[config.mk]
export PLATFORM = ihp-sg13g2
export DESIGN_NAME = index
export DESIGN_NICKNAME = d
export VERILOG_FILES = /design/src/rtl/index_pkg.sv /design/src/rtl/index_nibble_mux.sv /design/src/rtl/index.sv
export SDC_FILE = /design/constraint.sdc
export NUM_CORES = 1
export LEC_CHECK = 0
export ABC_AREA = 1
export BUFFER_PORTS_ARGS = -buffer_cell sg13g2_buf_2
export CORE_ASPECT_RATIO = 1.25
export CORE_MARGIN = 22
export CORE_UTILIZATION = 40
export CTS_CLUSTER_SIZE = 8
export DETAILED_ROUTE_END_ITERATION = 12
export GPL_ROUTABILITY_DRIVEN = 1
export HOLD_SLACK_MARGIN = 0.03
export PLACE_DENSITY = 0.73
export SYNTH_ARGS = -nofsm -noshare
export SYNTH_HDL_FRONTEND = slang
export SYNTH_HIERARCHICAL = 1
export SYNTH_SLANG_ARGS = --single-unit
export TNS_END_PERCENT = 100
[constraint.sdc]
create_clock -name clk -period 0.8 [get_ports clk]
set_input_delay 0.12 -clock clk [delete_from_list [all_inputs] [get_ports clk]]
set_output_delay 0.12 -clock clk [all_outputs]
set_load 0.02 [all_outputs]
[src/rtl/index_pkg.sv]
// Shared widths and lane types for the nibble splitter.
package index_pkg;

    localparam int NIB_W   = 4;
    localparam int NUM_NIB = 4;
    localparam int WORD_W  = NIB_W * NUM_NIB;

    typedef logic [NIB_W-1:0] nibble_t;
    typedef logic [1:0]       nib_idx_t;

    // Extract lane k (least significant lane is 0) from a word.
    function automatic nibble_t get_nib(input logic [WORD_W-1:0] word, input nib_idx_t k);
        get_nib = word[NIB_W*k +: NIB_W];
    endfunction

endpackage

[src/rtl/index_nibble_mux.sv]
// 4:1 lane select over a 16-bit word, reusable by per-digit logic.
module nibble_mux
    import index_pkg::*;
(
    input  logic [WORD_W-1:0] word_i,
    input  nib_idx_t          sel_i,
    output nibble_t           nib_o
);

    // Pick the lane addressed by sel_i.
    always_comb begin
        nib_o = 4'h0;
        case (sel_i)
            2'd0:    nib_o = word_i[3:0];
            2'd1:    nib_o = word_i[7:4];
            2'd2:    nib_o = word_i[11:8];
            2'd3:    nib_o = word_i[15:12];
            default: nib_o = 4'h0;
        endcase
    end

endmodule

[src/rtl/index.sv]
// Nibble splitter: combinational lane outputs, lane select, lowest-nonzero
// lane locator and a registered snapshot of the input word.
module index
    import index_pkg::*;
(
    input  logic              clk,
    input  logic              rst,
    input  logic [WORD_W-1:0] in,
    input  logic              load,
    input  nib_idx_t          sel,
    output nibble_t           out0,
    output nibble_t           out1,
    output nibble_t           out2,
    output nibble_t           out3,
    output nibble_t           out_sel,
    output logic              any_nz,
    output nib_idx_t          first_nz,
    output logic [WORD_W-1:0] q,
    output logic              q_valid
);

    logic [NUM_NIB-1:0] lane_nz_s;
    logic [WORD_W-1:0]  snap_q;
    logic [WORD_W-1:0]  snap_d;
    logic               valid_q;
    logic               valid_d;

    // Lanes are plain wiring; they never depend on clock, reset or load.
    assign out0 = get_nib(in, 2'd0);
    assign out1 = get_nib(in, 2'd1);
    assign out2 = get_nib(in, 2'd2);
    assign out3 = get_nib(in, 2'd3);

    nibble_mux u_sel_mux (
        .word_i (in),
        .sel_i  (sel),
        .nib_o  (out_sel)
    );

    assign lane_nz_s[0] = |out0;
    assign lane_nz_s[1] = |out1;
    assign lane_nz_s[2] = |out2;
    assign lane_nz_s[3] = |out3;
    assign any_nz       = |lane_nz_s;

    // Priority encode the nonzero lanes, lane 0 first; an all-zero word reports 0.
    always_comb begin
        first_nz = 2'd0;
        if (lane_nz_s[0]) begin
            first_nz = 2'd0;
        end else if (lane_nz_s[1]) begin
            first_nz = 2'd1;
        end else if (lane_nz_s[2]) begin
            first_nz = 2'd2;
        end else if (lane_nz_s[3]) begin
            first_nz = 2'd3;
        end else begin
            first_nz = 2'd0;
        end
    end

    // Next snapshot state: capture on load, otherwise hold.
    always_comb begin
        snap_d  = snap_q;
        valid_d = valid_q;
        if (load) begin
            snap_d  = in;
            valid_d = 1'b1;
        end else begin
            snap_d  = snap_q;
            valid_d = valid_q;
        end
    end

    // Snapshot registers; reset takes priority over a simultaneous load.
    always_ff @(posedge clk) begin
        if (rst) begin
            snap_q  <= 16'h0000;
            valid_q <= 1'b0;
        end else begin
            snap_q  <= snap_d;
            valid_q <= valid_d;
        end
    end

    assign q       = snap_q;
    assign q_valid = valid_q;

endmodule

[ihp-sg13g2_excerpts/config.mk]
# Excerpt of ihp-sg13g2/config.mk
# A value set with ?= is a default, which the design's own settings replace.
export DONT_USE_CELLS += \
sg13g2_lgcp_1 \
sg13g2_sighold \
sg13g2_slgcp_1 \
sg13g2_dfrbp_2
export IO_PLACER_V ?= Metal2
export IO_PLACER_H ?= Metal3
export CORE_MARGIN ?= 17.5
export PLACE_DENSITY ?= 0.65
export MIN_ROUTING_LAYER    ?= Metal2
export MAX_ROUTING_LAYER    ?= Metal5
[ihp-sg13g2_excerpts/tech.lef]
# Excerpt of ihp-sg13g2/lef/sg13g2_tech.lef
LAYER Metal1
  TYPE ROUTING ;
  DIRECTION HORIZONTAL ;
  PITCH 0.42 ;
  WIDTH 0.16 ;
END Metal1
LAYER Metal2
  TYPE ROUTING ;
  DIRECTION VERTICAL ;
  PITCH 0.48 ;
  WIDTH 0.20 ;
END Metal2
LAYER Metal3
  TYPE ROUTING ;
  DIRECTION HORIZONTAL ;
  PITCH 0.42 ;
  WIDTH 0.20 ;
END Metal3
LAYER Metal4
  TYPE ROUTING ;
  DIRECTION VERTICAL ;
  PITCH 0.48 ;
  WIDTH 0.20 ;
END Metal4
LAYER Metal5
  TYPE ROUTING ;
  DIRECTION HORIZONTAL ;
  PITCH 0.42 ;
  WIDTH 0.20 ;
END Metal5
# Excerpt of ihp-sg13g2/lef/sg13g2_stdcell.lef
SITE CoreSite
  CLASS CORE ;
  SIZE 0.48 BY 3.78 ;
END CoreSite
[ihp-sg13g2_excerpts/setRC.tcl]
# Excerpt of ihp-sg13g2/setRC.tcl
# kohm/um and pF/um, for estimates until the routed wires are extracted.
set_layer_rc -layer Metal2 -resistance 2.53519E-03 -capacitance 1.69121E-04
set_layer_rc -layer Metal3 -resistance 1.54329E-03 -capacitance 1.82832E-04
set_layer_rc -layer Metal4 -resistance 6.31424E-04 -capacitance 1.66454E-04
set_layer_rc -layer Metal5 -resistance 6.84051E-04 -capacitance 8.57431E-05
set_wire_rc -signal -resistance 2.07259E-03 -capacitance 1.73072E-04
set_wire_rc -clock -resistance 2.48603E-03 -capacitance 1.44812E-04
[ihp-sg13g2_excerpts/cells.lib]
/* An excerpt, not the whole library; the values are those that the flow read. It holds, for a
   selection of cell families, the type with the most total area after synthesis. It also covers
   part of the worst setup path after layout. Delay tables are given for some arcs of that path. The
   other tables are samples, cut to their first index points. Everything else is left out. */
/* ihp-sg13g2/lib/sg13g2_stdcell_typ_1p20V_25C.lib */
library (sg13g2_stdcell_typ_1p20V_25C) {
  delay_model : table_lookup;
  capacitive_load_unit (1,pf);
  leakage_power_unit : "1pW";
  time_unit : "1ns";
  voltage_unit : "1V";
  input_threshold_pct_fall : 50;
  input_threshold_pct_rise : 50;
  nom_temperature : 25;
  nom_voltage : 1.2;
  output_threshold_pct_fall : 50;
  output_threshold_pct_rise : 50;
  slew_lower_threshold_pct_fall : 20;
  slew_lower_threshold_pct_rise : 20;
  slew_upper_threshold_pct_fall : 80;
  slew_upper_threshold_pct_rise : 80;
  operating_conditions (sg13g2_stdcell_typ_1p20V_25C) {
    process : 1;
    temperature : 25;
    voltage : 1.2;
  }
  lu_table_template (TIMING_DELAY_7x7ds1) {
    variable_1 : input_net_transition;
    variable_2 : total_output_net_capacitance;
  }
  power_lut_template (passive_POWER_7x1ds1) {
    variable_1 : input_transition_time;
  }
  cell (sg13g2_a21oi_1) {
    area : 9.072;
    cell_leakage_power : 114.477;
    pin (Y) {
      direction : "output";
      function : "!((A1*A2)+B1)";
    }
    pin (A1) {
      direction : "input";
      capacitance : 0.00301392;
    }
    pin (A2) {
      direction : "input";
      capacitance : 0.00304949;
    }
    pin (B1) {
      direction : "input";
      capacitance : 0.00287829;
    }
  }
  cell (sg13g2_buf_16) {
    area : 45.36;
    pin (X) {
      direction : "output";
      function : "A";
      timing () {
        related_pin : "A";
        timing_sense : positive_unate;
        timing_type : combinational;
        cell_fall (TIMING_DELAY_7x7ds1) {
          index_1 ("0.0186, 0.0966, 0.174, 0.3294, 0.6408, 1.263, 2.5074");
          index_2 ("0.001, 0.3744, 0.624, 1.0368, 1.728, 2.88, 4.8");
          values ( \
            "0.0631229, 0.12956, 0.165312, 0.223308, 0.320019, 0.480939, 0.749005", \
            "0.100157, 0.167888, 0.203552, 0.261638, 0.358405, 0.519348, 0.78702", \
            "0.124746, 0.194519, 0.230303, 0.288416, 0.385101, 0.546034, 0.813954", \
            "0.160312, 0.234926, 0.270804, 0.328902, 0.425571, 0.586231, 0.854067", \
            "0.208986, 0.292811, 0.329244, 0.386726, 0.482565, 0.643289, 0.910704", \
            "0.26891, 0.367907, 0.406347, 0.464199, 0.560185, 0.719694, 0.985989", \
            "0.346639, 0.465055, 0.50836, 0.569306, 0.66554, 0.826143, 1.0922" \
          );
        }
      }
    }
    pin (A) {
      direction : "input";
      capacitance : 0.0170499;
    }
  }
  cell (sg13g2_dfrbpq_1) {
    area : 48.9888;
    cell_leakage_power : 510.516;
    pin (Q) {
      direction : "output";
      function : "IQ";
    }
    pin (CLK) {
      direction : "input";
      capacitance : 0.00276968;
      internal_power () {
        rise_power (passive_POWER_7x1ds1) {
          index_1 ("0.0186, 0.0966");
          values ( \
            "0.0110468, 0.0106605" \
          );
        }
      }
    }
    pin (D) {
      direction : "input";
      capacitance : 0.00141962;
    }
    pin (RESET_B) {
      direction : "input";
      capacitance : 0.00508666;
    }
    ff (IQ,IQN) {
      clear : "RESET_B'";
      clocked_on : "CLK";
      next_state : "D";
    }
  }
  cell (sg13g2_nand3_1) {
    area : 9.072;
    pin (Y) {
      direction : "output";
      function : "!(A*B*C)";
      timing () {
        related_pin : "C";
        timing_sense : negative_unate;
        timing_type : combinational;
        cell_fall (TIMING_DELAY_7x7ds1) {
          index_1 ("0.0186, 0.0966, 0.174, 0.3294, 0.6408, 1.263, 2.5074");
          index_2 ("0.001, 0.0234, 0.039, 0.0648, 0.108, 0.18, 0.3");
          values ( \
            "0.0571511, 0.192513, 0.285443, 0.439264, 0.696317, 1.12471, 1.839", \
            "0.0828929, 0.223763, 0.317191, 0.471129, 0.728545, 1.15743, 1.87152", \
            "0.099889, 0.250183, 0.344842, 0.499122, 0.756678, 1.18554, 1.8998", \
            "0.123249, 0.295429, 0.395541, 0.55316, 0.811579, 1.24064, 1.95658", \
            "0.153729, 0.37037, 0.482429, 0.65214, 0.919915, 1.35218, 2.06685", \
            "0.191117, 0.4857, 0.621321, 0.817591, 1.11162, 1.56554, 2.29138", \
            "0.248953, 0.650458, 0.832689, 1.07665, 1.42319, 1.93123, 2.70611" \
          );
        }
      }
    }
    pin (A) {
      direction : "input";
      capacitance : 0.00287977;
    }
    pin (B) {
      direction : "input";
      capacitance : 0.00300949;
    }
    pin (C) {
      direction : "input";
      capacitance : 0.00297917;
    }
  }
  cell (sg13g2_nor2b_1) {
    area : 9.072;
    cell_leakage_power : 130.258;
    pin (Y) {
      direction : "output";
      function : "!(A+!B_N)";
    }
    pin (A) {
      direction : "input";
      capacitance : 0.00292348;
    }
    pin (B_N) {
      direction : "input";
      capacitance : 0.00226593;
    }
  }
  cell (sg13g2_o21ai_1) {
    area : 9.072;
    cell_leakage_power : 126.64;
    pin (Y) {
      direction : "output";
      function : "!((A1+A2)*B1)";
    }
    pin (A1) {
      direction : "input";
      capacitance : 0.00337155;
    }
    pin (A2) {
      direction : "input";
      capacitance : 0.0033406;
    }
    pin (B1) {
      direction : "input";
      capacitance : 0.00320963;
    }
  }
}
Word-level counts from Yosys, hierarchy flattened --
Cells that the tools add are included.
Word-level totals: bits in registers 17, latch bits 0, RAM bits 0, ROM bits 0, word-level logic and storage cells 16, memories 0
Operators by class: add/sub/neg operators 0, multipliers 0, div/mod/pow operators 0, $lt $le $gt $ge 0, eq/ne operators 3, shifts and indexed selects 0, multiplexer cells 5, bitwise gates (word level) 0, reductions and logical operators 6
Operators by type and width (number):
- one-hot mux 4 bit (4 select lines) | 1
- OR reduction 16 bit | 1
- OR reduction 4 bit | 4
- two-way mux 2 bit | 4
- equality test 2 bit, second input constant | 2
- equality test 2 x 1 -> 1 bit, second input constant | 1
- zero test 2 bit | 1

Longest topological paths before layout --
depth in word-level cells 5, mapped depth 5, depth with buffers taken out 5

By module --
Netlist, hierarchy kept.
By module, submodules not included:
- index | times used 1, cells an instance 108, area an instance 1638.4 µm², seq. area each 832.8 µm²
- nibble_mux | times used 1, cells an instance 37, area an instance 304.8 µm², seq. area each 0.0 µm²

Worst setup path before layout --
Ideal clock, no wire load.
path kind input-to-output, from in in[2], to out first_nz[1], data arrival time 0.503 ns, required time 0.680 ns, setup slack 0.177 ns, cell stages on the path 4, path buffers 0, cells stage by stage nor2_2 -> nand3_1 -> nand2b_1 -> nor2_1
Between the ends: longest elaborated chain between the ends 2
Ends and longest elaborated chain:
- from (decl) | line index.sv:8 | input logic [WORD_W-1:0] in,
- OR reduction 4 bit | line index.sv:40 | assign lane_nz_s[0] = |out0;
- two-way mux 2 bit | line index.sv:49 | if (lane_nz_s[0]) begin
- to (decl) | line index.sv:17 | output nib_idx_t first_nz,
Every way passes these cells.

Final worst setup path --
from in in[3], to out first_nz[1]
The elaborated chain is that of the path after synthesis.

The excerpt's cells in the synthesized netlist --
Cells by type:
- dfrbpq_1 | number 17, area of all instances 832.8 µm²
- a21oi_1 | number 17, area of all instances 154.2 µm²
- o21ai_1 | number 16, area of all instances 145.2 µm²
- nor2b_1 | number 13, area of all instances 117.9 µm²
- nand3_1 | number 1, area of all instances 9.1 µm²
- types not in the excerpt (15) | number 81, area of all instances 684.0 µm²
- total | number 145, area of all instances 1943.2 µm²

Cell delays on the worst setup path of the routed design --
Loads are pin plus wire capacitance. Wire resistance can move a delay away from a plain table lookup.
Launch: path kind input-to-output, arrival at the input port 0.1200 ns
Arc by arc:
- buf_16 | timing arc A->X, edge in and out fall->fall, wire delay to the input 0.0003 ns, slew at the input 0.0006 ns, load 0.0103 pF, cell delay 0.0562 ns, arrival at the output 0.1765 ns
- nor2_2 | timing arc A->Y, edge in and out fall->rise, wire delay to the input 0.0001 ns, slew at the input 0.0174 ns, load 0.0039 pF, cell delay 0.0476 ns, arrival at the output 0.2241 ns
- nand3_1 | timing arc C->Y, edge in and out rise->fall, wire delay to the input 0.0000 ns, slew at the input 0.0335 ns, load 0.0130 pF, cell delay 0.1350 ns, arrival at the output 0.3591 ns
- nand2b_1 | timing arc A_N->Y, edge in and out fall->fall, wire delay to the input 0.0002 ns, slew at the input 0.1260 ns, load 0.0076 pF, cell delay 0.1307 ns, arrival at the output 0.4900 ns
- nor2_2 | timing arc A->Y, edge in and out fall->rise, wire delay to the input 0.0001 ns, slew at the input 0.0602 ns, load 0.0123 pF, cell delay 0.0875 ns, arrival at the output 0.5776 ns
- buf_8 | timing arc A->X, edge in and out rise->rise, wire delay to the input 0.0002 ns, slew at the input 0.0689 ns, load 0.0259 pF, cell delay 0.0900 ns, arrival at the output 0.6677 ns
At the end point: data arrival time 0.6681 ns, required time 0.6800 ns, setup slack 0.0119 ns

==> reports/results.ini <==
[detailed_routing]
routedWlPerCell_um=21.3
dr.pass1.iters=4
vias=1005
drt-initial-drc-count=18
remaining_drc_errors=0
wl_metal2_mm=2.35
wl_metal3_mm=2.34
routed_wl_mm=4.71
ant_nets=0
via_per_inst=4.55
wl_metal4_um=18

[clock_network]
clk_latency_ps=190
cts_hold_buf=0
clk_pin_slew_worst_paths_ps=40
postCtsSetupBuffers=0
clock-root-buffer=buf_4
cts.path.max_buffers=2
cts_made_buffers=5
cts_resized=0
h-tree-depth=2
cts_tree=built
numClockSinks=17

[floorplan]
chipWidth_um=106
dieArea_um2=13000
floorplan.initialDensity=0.415
pin_count=61
die_y_um=122
taps=0
coreArea_um2=4680
core.rowCount=20

[placed_design]
io_buffers=60
dp_hpwl_mm=4.02
gp_congestion=0.543
dp.cells=213
placed_cell_area_um2=2490

[power_and_ir_drop]
pwr_density_cell_nw_per_um2=765
pwr-share-clk=0.217
p_int_w=0.00161
max-vdd-ir-drop_v=0.00873
power_switching_w=0.000438
combPwrFrac=0.183
swShare=0.214
p_leak_nw=140
seq_power_share=0.600

[worst_setup_path]
path_class=in2out
critical_path_arrival_ps=670
crit_path_max_incr_delay_ps=130
end_kind=output pin
cp_common_cell=nor2_2
worstPathRequired_ps=680
r2r_start=q[12]$_SDFFE_PP0P_
crit_path_cell_trace=buf_16, nor2_2, nand3_1, nand2b_1, nor2_2, buf_8
r2r_end=q[12]$_SDFFE_PP0P_
reg2reg_slack_ps=340
cp_num_buf_inv=2
rr_worst_depth=2
crit_slowest_cell=nand3_1
cp_top_family=simple AND/OR/NAND/NOR gates
crit_path_start_kind=primary input
cp_max_fo=3

[yosys]
synth_top_area_frac=0.429
yosys.cell_types.count=20
synth-compound-area-share=0.154
synthMuxAreaShare=0
ys_ff_latch=17
synth_xor_area_frac=0
yosysSeqAreaShare=0.429
yosysTopAreaCell=dfrbpq_1
synth_area_um2=1940
synthSimpleGateAreaFrac=0.220
synth_comb_area_leader=simple AND/OR/NAND/NOR gates
netlist_instances=145
yosys_warnings=4
synth_area_per_cell_um2=13.4
synth_flop_cell=dfrbpq_1
ys_top_cells_by_count=a21oi_1, dfrbpq_1, buf_1, o21ai_1
ys_top_cells_by_area=dfrbpq_1, a21oi_1, o21ai_1

[global_route]
grt_usage=0.0499
grt_overflow=0
grt_max_degree=9
grt_pass1_vias=1060
antenna_found_initial=0
grt_pass1_wl_mm=6.61

[sta]
final-setup-viol-count=0
finalCriticalPeriod_ps=788
fin_tns_setup_ps=0
slew_viol_final=0
period_share=0.985
relSlewSlack=0.940
finClkSkew_ps=0
max_freq_mhz=1270
rsz0062_at_grt=true
drv_fanout=0
finalHoldViolCount=0
worst_pin_slew_ps=149

[finish]
stdcell_area_um2=2670
diodes=0
drive_above_1_share=0.398
layout.cells.non_filler=221
area_growth_pct=37.4
nNetsFinal=241

[status]
status=finished, final reports clean

[worst_hold_path]
hold_path_class=in2reg
min-delay-start=rst
hold_path_end=q_valid$_SDFFE_PP0P_
holdPathStages=2

[flow_run]
cap_violations=0

==> power groups by stage <==
stage               clock network (W)  logic [W]  registers (W)
floorplan                           0   0.000183        0.00127
global placement                    0   0.000361        0.00124
detailed placement                  0   0.000365        0.00124
CTS                          0.000459   0.000366        0.00123
global route                 0.000493   0.000410        0.00123
finish                       0.000444   0.000374        0.00123
==> cell type report <==
class	instances	area, um^2
clock buffers	5	72.6
clock inverters	3	16.3
fillers	284	2010
inverters	23	156
multi-input cells	83	749
flip-flops and latches	17	833
tie cells	17	123
repair buffers	73	720
==> routing by layer <==
layer	part of all wire	vias up	track usage
Metal1	-	584	-
Metal3	0.50	4	0.0867
Metal5	0	-	0
Metal4	0.0038	0	0
Metal2	0.50	417	0.117
==> sequential cells by signal, indices dropped and copies added, names as in the netlist <==
signal   count
q           16
q_valid      1
==> cells by family after synthesis <==
| family | Yosys count |
|---|---|
| AND/OR/NAND/NOR | 50 |
| other | 1 |
| AO/OA/AOI/OAI | 33 |
| flip-flops | 17 |
| buffers and inverters | 44 |
==> stage by stage <==
| step | setup slack, ps | hold slack [ps] | util | power [W] |
|---|---|---|---|---|
| 2_1_floorplan | 177 | 176 | - | 0.00145 |
| 3_3_place_gp | 31.5 | 253 | 0.533 | 0.00160 |
| 3_5_place_dp | 16.6 | 257 | 0.533 | 0.00160 |
| 4_1_cts | 13.5 | 58.9 | 0.552 | 0.00205 |
| 5_1_grt | -46.1 | 59.7 | 0.571 | 0.00213 |
| 6_report | 11.9 | 62.6 | 0.571 | 0.00204 |
==> placed cells by master, fill, tap and decap left out, types with 7 or more instances in the layout <==
| cell | instances |
|---|---|
| o21ai_1 | 16 |
| dfrbpq_1 | 17 |
| nor2b_1 | 13 |
| inv_1 | 17 |
| buf_2 | 57 |
| inv_2 | 7 |
| nand2_2 | 7 |
| a21oi_1 | 17 |
| nor2_1 | 11 |
| buf_1 | 12 |
| nand2_1 | 7 |
| tiehi | 17 |
==> worst max-delay path by stage <==
stage | endpoint | slack, ps | cells past startpoint | from
4_1_cts | first_nz[1] | 10 | 6 | in[1]
6_report | first_nz[1] | 10 | 6 | in[3]
5_1_grt | first_nz[1] | -50 | 6 | in[3]
2_1_floorplan | first_nz[1] | 180 | 4 | in[2]
3_3_place_gp | first_nz[1] | 30 | 6 | in[1]
3_5_place_dp | first_nz[1] | 20 | 6 | in[1]
Power figures use the tool's default switching activity.
